<file path="config.mk">
export PLATFORM = ihp-sg13g2
export DESIGN_NAME = modadd_prefix_pipe
export DESIGN_NICKNAME = d
export VERILOG_FILES = /design/src/rtl/modadd_prefix_pipe.sv
export SDC_FILE = /design/constraint.sdc
export NUM_CORES = 1
export LEC_CHECK = 0
export BUFFER_PORTS_ARGS = -buffer_cell sg13g2_buf_2
export CAP_MARGIN = 10
export CORE_MARGIN = 17
export CORE_UTILIZATION = 35
export CTS_CLUSTER_SIZE = 4
export DETAILED_ROUTE_END_ITERATION = 8
export PLACE_DENSITY = 0.63
export SLEW_MARGIN = 20
export SYNTH_ARGS = -nofsm -noshare
export SYNTH_HDL_FRONTEND = slang
export SYNTH_SLANG_ARGS = --single-unit
</file>
<file path="constraint.sdc">
create_clock -name clk -period 1.35 [get_ports clk]
set_input_delay 0.27 -clock clk [delete_from_list [all_inputs] [get_ports clk]]
set_output_delay 0.27 -clock clk [all_outputs]
set_load 0.03 [all_outputs]
</file>
<file path="src/rtl/modadd_prefix_pipe.sv">
// Pipelined carry resolution and result select for the modular adder (A+B) mod (2^N_BITS - K_CONST).
// Resolves the plain and K-compensated carry chains with a Sklansky prefix network.
module modadd_prefix_pipe #(
  parameter int N_BITS  = 7,
  parameter int K_CONST = 20
) (
  input  logic              clk,
  input  logic              rst_n,
  input  logic              in_valid,
  output logic              in_ready,
  input  logic [N_BITS-1:0] in_g,
  input  logic [N_BITS-1:0] in_p,
  input  logic [N_BITS-1:0] in_h,
  input  logic [N_BITS-1:0] in_gp,
  input  logic [N_BITS-1:0] in_pp,
  input  logic [N_BITS-1:0] in_hp,
  input  logic              in_cs_cout,
  output logic              out_valid,
  input  logic              out_ready,
  output logic [N_BITS-1:0] out_sum,
  output logic              out_wrap
);

  localparam int LEVELS = (N_BITS > 1) ? $clog2(N_BITS) : 1;

  if (N_BITS < 2 || N_BITS > 32 || K_CONST < 1) begin : g_bad_params
    $error("modadd_prefix_pipe: N_BITS must be 2..32 and K_CONST positive");
  end

  // Sklansky prefix: at level l every bit with index bit l set absorbs the
  // group ending just below its 2^l-aligned block.
  function automatic logic [N_BITS-1:0] prefix_g(input logic [N_BITS-1:0] g,
                                                 input logic [N_BITS-1:0] p);
    logic [N_BITS-1:0] gg, pp, gn, pn;
    int j;
    gg = g;
    pp = p;
    for (int l = 0; l < LEVELS; l++) begin
      gn = gg;
      pn = pp;
      for (int i = 0; i < N_BITS; i++) begin
        if (((i >> l) & 1) == 1) begin
          j     = ((i >> l) << l) - 1;
          gn[i] = gg[i] | (pp[i] & gg[j]);
          pn[i] = pp[i] & pp[j];
        end
      end
      gg = gn;
      pp = pn;
    end
    return gg;
  endfunction

  logic              v1_q, v1_d, v2_q, v2_d, v3_q, v3_d;
  logic [N_BITS-1:0] g1_q, g1_d, p1_q, p1_d, h1_q, h1_d;
  logic [N_BITS-1:0] gp1_q, gp1_d, pp1_q, pp1_d, hp1_q, hp1_d;
  logic              cs1_q, cs1_d;
  logic [N_BITS-1:0] c0_q, c0_d, c1_q, c1_d, h2_q, h2_d, hp2_q, hp2_d;
  logic              cout2_q, cout2_d;
  logic [N_BITS-1:0] sum3_q, sum3_d;
  logic              wrap3_q, wrap3_d;
  logic              rdy1, rdy2, rdy3;
  logic [N_BITS-1:0] gpre0, gpre1;

  // Handshake: a stage may load whenever it is empty or the stage after it
  // can load this cycle; a transfer happens on valid & ready at the rising
  // edge. Ready ripples combinationally from out_ready so bubbles collapse.
  always_comb begin
    rdy3 = ~v3_q | out_ready;
    rdy2 = ~v2_q | rdy3;
    rdy1 = ~v1_q | rdy2;

    gpre0 = prefix_g(g1_q, p1_q);
    gpre1 = prefix_g(gp1_q, pp1_q);

    v1_d    = v1_q;
    g1_d    = g1_q;
    p1_d    = p1_q;
    h1_d    = h1_q;
    gp1_d   = gp1_q;
    pp1_d   = pp1_q;
    hp1_d   = hp1_q;
    cs1_d   = cs1_q;
    v2_d    = v2_q;
    c0_d    = c0_q;
    c1_d    = c1_q;
    h2_d    = h2_q;
    hp2_d   = hp2_q;
    cout2_d = cout2_q;
    v3_d    = v3_q;
    sum3_d  = sum3_q;
    wrap3_d = wrap3_q;

    if (rdy1) begin
      v1_d = in_valid;
      if (in_valid) begin
        g1_d  = in_g;
        p1_d  = in_p;
        h1_d  = in_h;
        gp1_d = in_gp;
        pp1_d = in_pp;
        hp1_d = in_hp;
        cs1_d = in_cs_cout;
      end
    end

    if (rdy2) begin
      v2_d = v1_q;
      if (v1_q) begin
        c0_d    = {gpre0[N_BITS-2:0], 1'b0};
        c1_d    = {gpre1[N_BITS-2:0], 1'b0};
        h2_d    = h1_q;
        hp2_d   = hp1_q;
        // Carry out of A+B+K: either the prefix chain or the carry-save row overflows.
        cout2_d = gpre1[N_BITS-1] | cs1_q;
      end
    end

    if (rdy3) begin
      v3_d = v2_q;
      if (v2_q) begin
        sum3_d  = cout2_q ? (hp2_q ^ c1_q) : (h2_q ^ c0_q);
        wrap3_d = cout2_q;
      end
    end
  end

  always_ff @(posedge clk or negedge rst_n) begin
    if (!rst_n) begin
      v1_q    <= 1'b0;
      g1_q    <= '0;
      p1_q    <= '0;
      h1_q    <= '0;
      gp1_q   <= '0;
      pp1_q   <= '0;
      hp1_q   <= '0;
      cs1_q   <= 1'b0;
      v2_q    <= 1'b0;
      c0_q    <= '0;
      c1_q    <= '0;
      h2_q    <= '0;
      hp2_q   <= '0;
      cout2_q <= 1'b0;
      v3_q    <= 1'b0;
      sum3_q  <= '0;
      wrap3_q <= 1'b0;
    end else begin
      v1_q    <= v1_d;
      g1_q    <= g1_d;
      p1_q    <= p1_d;
      h1_q    <= h1_d;
      gp1_q   <= gp1_d;
      pp1_q   <= pp1_d;
      hp1_q   <= hp1_d;
      cs1_q   <= cs1_d;
      v2_q    <= v2_d;
      c0_q    <= c0_d;
      c1_q    <= c1_d;
      h2_q    <= h2_d;
      hp2_q   <= hp2_d;
      cout2_q <= cout2_d;
      v3_q    <= v3_d;
      sum3_q  <= sum3_d;
      wrap3_q <= wrap3_d;
    end
  end

  assign in_ready  = rdy1;
  assign out_valid = v3_q;
  assign out_sum   = sum3_q;
  assign out_wrap  = wrap3_q;

endmodule

</file>
==> results.md, run 1 <==
* Tap cells at 0
* Most frequent cell after synthesis: dfrbpq_1
* Final setup viols at 0
* Post-DP HPWL at 6950 um
* Final Max Slew Viols at 0
* Cts repair resizes at 0
* PwrDens at ~900 mW/mm2
* Number of fill cells at 951
* Worst VDD drop at between 8000 and 9000 uV
* Post CTS Setup Buffer Count at 0
* Net Count, Synth at around 280
* Metal3 Routed Length at roughly 4300 um
* Share of the synthesized area in the top cell type at 0.650
* Area Growth Syn to Fin at 19.6%
* Vias per cell at 5.82
* Final Hold Viols at 0
* Hold crit path type: primary input to flip-flop
* Metal4 routed WL at approximately 36 um
* Outcome: complete, but fails checks
* Post-route DRC at 0
* Syn_area_per_cell at 24.6 um2
* Min-delay src: in_valid
* Via count at between 1500 and 2000
* Crit path buf inv count at 1
* Crit-path cells: nand3b_1 > or2_1 > buf_2
* Pre-CTS setup slack at between 0.1 and 0.15 ns
* Sequential-to-total area share from yosys stat at 0.650
* Crit path from: out_valid
* Max Clock Freq at ~840 MHz
* Setup ws final at approximately 0.16 ns
* Fraction of final layout cells with drive strength greater than 1 at 0.249
* Unrepaired setup endpoints after global routing: no
* Clock-pin slew on the worst setup and hold paths at 0.03 ns
* Hold Path Stages at 2
* Cell count of the worst reg-to-reg path at 6
* Startpoint Class: flip-flop
* Largest net degree at the start of global routing at 17
* Post-synth top flop: dfrbpq_1
* Drt total wl at 8840 um
* CTS tree: built
* RePlAce Congestion at 0.492
* Clock sinks at between 70 and 80
* Die height at between 150 and 200 um
* FF+latch count, synth at 77
* Maximum fanout along the worst path at 3
* Port bufs at 52
* Row cnt at 33
* Hold endpoint: v1_q
* Cts hold-fix bufs at 0
* Total core area at 0.0160 mm2
* Max_slew headroom at 0.911
* Initial antenna violation count at 0
* Die width at 163 um
* Iteration-0 DRC Markers at 44
* Max cap viols at 0
* R2R Setup Slk at ~0.29 ns
* Synth warn at 1
* First-pass GRT wire length at ~14000 um
* GRT Util Overall at 0.0496
* Final nets at 380
* Commonest cells post-synth: 77 x dfrbpq_1, 59 x mux2_1, 15 x nand2_1, 15 x o21ai_1, 12 x a21oi_1
* Max-fanout violation count at 1
* Count of unique library cells instantiated by Yosys at 23
* CP endpoint kind: primary output
* Clock Latency Late Sink at 0.34 ns
* Per-cell routed wire length at around 26 um
* Area contributors post-synth: dfrbpq_1 65%, mux2_1 18%, o21ai_1 2.3%
* # diodes at 0
* Mapped cell area at between 0.005 and 0.006 mm2
* Kind of critical path: flip-flop to primary output
* Setup Skew at 0.00547 ns
* CTS Buf Count at 17
* Crit path max-delay family: simple AND/OR/NAND/NOR gates
* Data required, critical path at ~1.1 ns
* Slowest-stage cell, CP: dfrbpq_1
* Measured slew at the worst slew-check pin at 0.224 ns
* Gr ovfl total at 0
* WL Metal2 at 4470 um
* RR Endpoint: gp1_q[2]
* Initial Util at 0.363
* H-tree depth reported by CTS at 4
* Post-synth top area cell: dfrbpq_1
* Mapped Cells at between 200 and 250
* Die area at roughly 0.027 mm2
* Top Metal Used: Metal4
* Final antenna-violating net count at 0
* Minimum clock period at ~1.2 ns
* Static Leak at roughly 600 nW
* Arr. time, crit path at 0.92 ns
* Vias in the first global route at between 2000 and 2500
* Violated checks: max-fanout violations
* Max Buffers Root-to-Sink at 2
* I/O pins at 57
* Clock Tree Root: buf_4
* Crit share post-route at 0.882
* Critical R2R Launch: out_valid
* Multi-input gate area at between 0.0015 and 0.002 mm2
* Register area at 0.00377 mm2
* Peak per-stage delay on the critical path at ~0.20 ns
* Setup tns final at 0 ns
* Initial DRT Pass Iterations at 4
-- cells in the final DEF (no fill, tap or decap), drive strengths merged --
master,count
a21o,3
a21oi,12
a221oi,2
a22oi,1
and2,2
buf,104
dfrbpq,77
inv,10
mux2,59
nand2,16
nand2b,4
nand3,1
nand3b,2
nor2,9
nor3,2
o21ai,15
or2,2
or3,1
xnor2,6
xor2,6
-- worst max path at each step --
stage / end / slack [ns] / cells past startpoint
after floorplan: p1_q[3] / 0.15 / 6
after global placement: g1_q[0] / 0.14 / 7
after detailed placement: gp1_q[2] / 0.12 / 7
after CTS: in_ready / 0.12 / 3
after global routing: in_ready / 0.04 / 3
final: in_ready / 0.16 / 3
-- flip-flops by register name, summed over array words and instances, names as in the netlist --
| register | count |
|---|---|
| g1_q | 6 |
| pp1_q | 6 |
| h2_q | 7 |
| h1_q | 7 |
| gp1_q | 7 |
| cout2_q | 1 |
| c0_q | 6 |
| out_valid | 1 |
| c1_q | 6 |
| v1_q | 1 |
| cs1_q | 1 |
| hp1_q | 7 |
| v2_q | 1 |
| out_wrap | 1 |
| out_sum | 7 |
| p1_q | 5 |
| hp2_q | 7 |
-- power breakdown --
part | internal [mW] | switching, mW
Sequential | 3.68 | 0.188
Combinational | 0.490 | 0.439
Clock | 0.899 | 0.567
-- area by class of cell --
class                      count  share of cell area
multi-input combinational    143               0.272
inverter                       7             0.00549
timing repair buffer          87               0.120
clock buffer                  17              0.0565
sequential                    77               0.543
clock inverter                 3             0.00235
-- kinds of logic (layout without fill, tap and decap cells) --
kind of cell    count (synthesis)  after routing  synth area share
mux                            59             59             0.184
buf+inv                        16            114            0.0247
compound gates                 33             33            0.0556
simple gates                   39             39            0.0556
flops                          77             77             0.650
xor+xnor                       12             12            0.0300
-- stage by stage --
| stage | instances | power (mW) | hold slack (ns) | cell area [um2] | utilization |
|---|---|---|---|---|---|
| 5_1_grt | 334 | 6.54 | 0.0789 | 6940 | 0.434 |
| 2_1_floorplan | 236 | 4.48 | 0.270 | 5810 | - |
| 6_report | 334 | 6.26 | 0.111 | 6940 | 0.434 |
| 4_1_cts | 334 | 6.32 | 0.105 | 6940 | 0.434 |
| 3_5_place_dp | 314 | 4.84 | 0.279 | 6530 | 0.409 |
| 3_3_place_gp | 314 | 4.83 | 0.272 | 6530 | 0.409 |
-- layer usage --
metal,global-route usage,vias up
Metal4,0,0
Metal5,0,-
Metal2,0.115,859
Metal1,-,1080
Metal3,0.0866,4
-- worst reg2reg max path: stages, from the launching register on --
cell      delay [ns]
dfrbpq_1        0.20
nand3b_1        0.11
or2_1           0.15
nand2_2         0.06
buf_8           0.09
buf_2           0.15
mux2_1          0.19
(Power assumes the default switching activity.)
==> run 2: changes to the inputs <==
PLACE_DENSITY = not set   (was 0.63)
==> results.md, run 2 (synthesis gave the netlist of run 1 again) <==
* Port bufs at 52
* Via count at 1967
* Measured slew at the worst slew-check pin at 0.226 ns
* Slowest-stage cell, CP: dfrbpq_1
* Row cnt at 33
* Iteration-0 DRC Markers at 42
* Max_slew headroom at 0.910
* RePlAce Congestion at between 0.4 and 0.5
* Static Leak at between 600 and 700 nW
* Final antenna-violating net count at 0
* Final setup viols at 0
* Maximum fanout along the worst path at 3
* Final Max Slew Viols at 0
* Outcome: complete, but fails checks
* Vias in the first global route at roughly 2300
* Setup Skew at about 0.0034 ns
* Per-cell routed wire length at 26.3 um
* Max Buffers Root-to-Sink at 2
* Setup tns final at 0 ns
* Max Clock Freq at between 800 and 900 MHz
* Metal3 Routed Length at 4310 um
* H-tree depth reported by CTS at 4
* Vias per cell at 5.80
* # diodes at 0
* Minimum clock period at ~1.2 ns
* Core Util, Final at 0.436
* Worst VDD drop at 15100 uV
* I/O pins at 57
* CP endpoint kind: primary output
* CTS Buf Count at 17
* Crit-path cells: nand3b_1 > or2_1 > buf_2
* Largest net degree at the start of global routing at 17
* CTS tree: built
* Die height at about 160 um
* Commonest cells after routing, fill and taps aside: 77 x dfrbpq_1, 59 x mux2_1, 58 x buf_2
* RR Endpoint: h2_q[1]
* Hold crit path type: primary input to flip-flop
* Drt total wl at slightly below 9000 um
* Total core area at 0.0160 mm2
* Final nets at between 300 and 400
* WL Metal2 at 4530 um
* Number of fill cells at approximately 950
* Initial DRT Pass Iterations at 4
* Max cap viols at 0
* Fraction of final layout cells with drive strength greater than 1 at 0.242
* Hold Path Stages at 2
* Crit path max-delay family: simple AND/OR/NAND/NOR gates
* Die area at 0.0265 mm2
* Post-route DRC at 0
* Cell count of the worst reg-to-reg path at 6
* Critical R2R Launch: out_valid
* Violated checks: max-fanout violations
* Data required, critical path at 1.08 ns
* Crit share post-route at 0.901
* Leading cell type in the layout, fill and taps excluded: dfrbpq_1
* Startpoint Class: flip-flop
* Arr. time, crit path at 0.95 ns
* R2R Setup Slk at around 0.28 ns
* Initial Util at 0.363
* Unrepaired setup endpoints after global routing: no
* Max-fanout violation count at 1
* PwrDens at 899 mW/mm2
* Post-DP HPWL at ~7000 um
* Hold endpoint: v1_q
* Clock Tree Root: buf_4
* Metal4 routed WL at ~65 um
* Gr ovfl total at 0
* Clock-pin slew on the worst setup and hold paths at about 0.03 ns
* Cts hold-fix bufs at 0
* Min-delay src: in_valid
* GRT Util Overall at 0.0492
* Crit path buf inv count at 1
* Cts repair resizes at 0
* Kind of critical path: flip-flop to primary output
* Die width at 163 um
* Final Hold Viols at 0
* Initial antenna violation count at 0
* Tap cells at 0
* Peak per-stage delay on the critical path at ~0.20 ns
* Clock Latency Late Sink at approximately 0.33 ns
* Area Growth Syn to Fin at 20.1%
* First-pass GRT wire length at approximately 14000 um
* Tot Pwr at about 6.3 mW
* Clock sinks at a little under 80
## run 2: changes by cell type in the layout (fill, tap and decap cells not counted), sizes merged
cell | previous run | this run
buf | 104 | 109
## run 2: how the worst max path moves through the flow
stage | startpoint | endpoint | slack [ns] | cells past startpoint
after global placement | out_ready | hp1_q[4] | 0.13 | 7
final | out_valid | in_ready | 0.13 | 3
after detailed placement | out_ready | g1_q[1] | 0.12 | 7
after floorplan | out_valid | p1_q[3] | 0.15 | 6
after CTS | out_valid | in_ready | 0.05 | 3
after global routing | out_valid | in_ready | 0.03 | 3
## run 2: report_power, final
part	switching, mW	internal [mW]
logic	0.436	0.489
registers	0.196	3.68
clock network	0.567	0.898
total	1.20	5.06
## run 2: layout make-up
class / count / area (um2) / area share
Clock buffer: 17 / 392 / 0.0562
Multi-Input combinational cell: 143 / 1890 / 0.271
Sequential cell: 77 / 3770 / 0.541
Clock inverter: 3 / 16.3 / 0.00234
Inverter: 7 / 38.1 / 0.00547
Timing Repair Buffer: 92 / 862 / 0.124
## run 2: metal layers
metal / up-vias / share of wire / GRT usage
Metal1: 1087 / - / -
Metal3: 13 / 0.48 / 0.0857
Metal2: 867 / 0.51 / 0.114
Metal5: - / 0 / 0
Metal4: 0 / 0.0073 / 0
## run 2: metrics by stage
stage	cells	instance area [um2]	setup WS, ns	hold slack (ns)
final	339	6970	0.133	0.115
after global routing	339	6970	0.0288	0.0944
after CTS	337	6960	0.0523	0.106
after detailed placement	317	6550	0.116	0.278
after global placement	315	6530	0.128	0.272
after floorplan	236	5810	0.149	0.270
## run 2: what timing repair did
action,4_1_cts,5_1_grt
setup buffers,0,2
endpoints found under the hold margin,0,0
setup endpoints to repair,0,1
==> run 3: changes to the inputs <==
ABC_AREA = 1   (was not set)
SLEW_MARGIN = not set   (was 20)
==> results.md, run 3 <==
* Outcome: complete, but fails checks
* Violated checks: max-fanout violations
* Setup tns final at 0 ns
* Max_slew headroom at 0.909
* Most frequent cell after synthesis: dfrbpq_1
* Final nets at around 450
* Setup Skew at a little under 0.005 ns
* Clock Latency Late Sink at roughly 0.34 ns
* Iteration-0 DRC Markers at 81
* Fraction of final layout cells with drive strength greater than 1 at 0.209
* Clock-pin slew on the worst setup and hold paths at ~0.030 ns
* Total core area at between 0.015 and 0.02 mm2
* Unrepaired setup endpoints after global routing: no
* Switch Pwr at 1.29 mW
* Largest net degree at the start of global routing at 17
* Final antenna-violating net count at 0
* Static Leak at a little over 600 nW
* Power Internal at between 5 and 6 mW
* Initial DRT Pass Iterations at 4
* Data required, critical path at ~1.1 ns
* Synth warn at 1
* Post-synth top flop: dfrbpq_1
* Max Clock Freq at ~850 MHz
* Initial antenna violation count at 0
* Hold crit path type: primary input to flip-flop
* Mapped cell area at about 0.0059 mm2
* FF+latch count, synth at between 70 and 80
* Max-fanout violation count at 1
* Commonest cells after routing, fill and taps aside: 77 x dfrbpq_1, 62 x buf_2, 52 x a21oi_1
* Tot Pwr at approximately 6.3 mW
* Die width at 164 um
* Post CTS Setup Buffer Count at 0
* Gr ovfl total at 0
* Tap cells at 0
* Die height at 164 um
* Row cnt at 33
* Clock power share at 0.231
* Share of the synthesized area in the top cell type at 0.636
* Peak per-stage delay on the critical path at 0.19 ns
* Slowest-stage cell, CP: dfrbpq_1
* Crit share post-route at 0.876
* Final setup viols at 0
* Cell count of the worst reg-to-reg path at 7
* Max Buffers Root-to-Sink at 2
* Measured slew at the worst slew-check pin at between 0.2 and 0.25 ns
* Startpoint Class: flip-flop
* CTS tree: built
* Die area at 0.0270 mm2
* Worst VDD drop at around 13000 uV
* I/O pins at 57
* Crit path max-delay family: simple AND/OR/NAND/NOR gates
* RePlAce Congestion at a little under 0.5
* CTS Buf Count at 17
* Syn_area_per_cell at ~19 um2
* Clock sinks at between 70 and 80
* Crit path buf inv count at 2
* Count of unique library cells instantiated by Yosys at 19
* Minimum clock period at around 1.2 ns
* Area contributors post-synth: dfrbpq_1 64%, a21oi_1 8.0%, mux2_1 6.1%
* Net Count, Synth at approximately 350
* Max cap viols at 0
* Final Hold Viols at 0
* Post-synth top area cell: dfrbpq_1
* H-tree depth reported by CTS at 4
* Vias in the first global route at approximately 2400
* First-pass GRT wire length at approximately 15000 um
* Hold Path Stages at 2
* Post-route DRC at 0
* Drt total wl at 9220 um
* Commonest cells post-synth: 77 x dfrbpq_1, 52 x a21oi_1, 46 x nor2_1, 39 x inv_1
* Leading cell type in the layout, fill and taps excluded: dfrbpq_1
* CP endpoint kind: primary output
* Crit-path cells: inv_2 > nor3_2 > nand2_2 > buf_2
* # diodes at 0
* Clock Tree Root: buf_4
* Post-DP HPWL at roughly 7400 um
* Vias per cell at 5.33
* Port bufs at 52
* Final Max Slew Viols at 0
* Cts repair resizes at 0
* Mapped Cells at between 300 and 400
* Initial Util at 0.367
* Arr. time, crit path at around 0.91 ns
* Kind of critical path: flip-flop to primary output
* GRT Util Overall at 0.0501
* Cts hold-fix bufs at 0
* Sequential-to-total area share from yosys stat at 0.636
* Area Growth Syn to Fin at 17.0%
* Flop pwr share at 0.614
* PwrDens at 913 mW/mm2
* Core Util, Final at 0.429
* Gate power share at 0.155
* Per-cell routed wire length at 22.7 um
* R2R Setup Slk at 0.32 ns
* Stages on the worst setup path at 4
* Maximum fanout along the worst path at 3
* Sw Share at 0.204
* Via count at 2164
-- run 3: cell types whose count changed in the layout (fill, tap and decap cells not counted), moves of 3 or more --
cell and change:
a21oi_1 +40, nand2_1 +3, a21o_1 -3, nor2_1 +37, nand2b_1 -3, buf_1 +3, mux2_1 -39, inv_1 +32
o21ai_1 +5, buf_2 +4, buf_8 -4
-- run 3: worst register-to-register path: cells and delay by family (launching register included) --
family	cells	stage delay [ns]
DFF	1	0.19
muxes	1	0.19
buffers and inverters	3	0.27
and+or+nand+nor	3	0.28
-- run 3: cells by family after synthesis --
kind of cell,after synthesis,share of synthesized area
compound gates,73,0.112
xor+xnor,12,0.0294
buf+inv,55,0.0737
flops,77,0.636
mux,20,0.0612
simple gates,69,0.0878
-- run 3: power by group through the flow --
stage	Combinational (mW)	Clock, mW	Sequential (mW)
6_report	0.981	1.46	3.89
5_1_grt	1.12	1.59	3.93
4_1_cts	1.01	1.50	3.90
3_5_place_dp	1.00	0	3.93
3_3_place_gp	0.984	0	3.91
2_1_floorplan	0.588	0	3.98
-- run 3: final cells by class --
| class | count | area, um2 |
|---|---|---|
| fillers | 986 | 9230 |
| flip-flops and latches | 77 | 3770 |
| inverters | 41 | 227 |
| repair buffers | 94 | 811 |
| clock buffers | 17 | 392 |
| multi-input cells | 174 | 1720 |
| clock inverters | 3 | 16.3 |
-- run 3: final timing paths --
check / from / end
setup / recovery: v2_q / in_ready
hold / removal: out_ready / out_valid
setup reg to reg: v2_q / pp1_q[5]
hold reg to reg: out_wrap / out_wrap
max in group asynchronous: rst_n / p1_q[2]
min in group asynchronous: rst_n / c1_q[2]
-- run 3: metrics by stage --
stage	area (um2)	hold slack, ns	setup WS (ns)	cells
final	6940	0.101	0.167	406
after global routing	6940	0.0841	0.0745	406
after CTS	6940	0.0839	0.137	406
after detailed placement	6530	0.284	0.169	386
after global placement	6530	0.278	0.184	386
after floorplan	5930	0.268	0.303	306
-- run 3: per-layer routing --
| metal | vias up | global-route usage | wire length (um) |
|---|---|---|---|
| Metal4 | 0 | 0 | 46 |
| Metal1 | 1249 | - | - |
| Metal3 | 9 | 0.0836 | 4260 |
| Metal5 | - | 0 | 0 |
| Metal2 | 906 | 0.121 | 4920 |
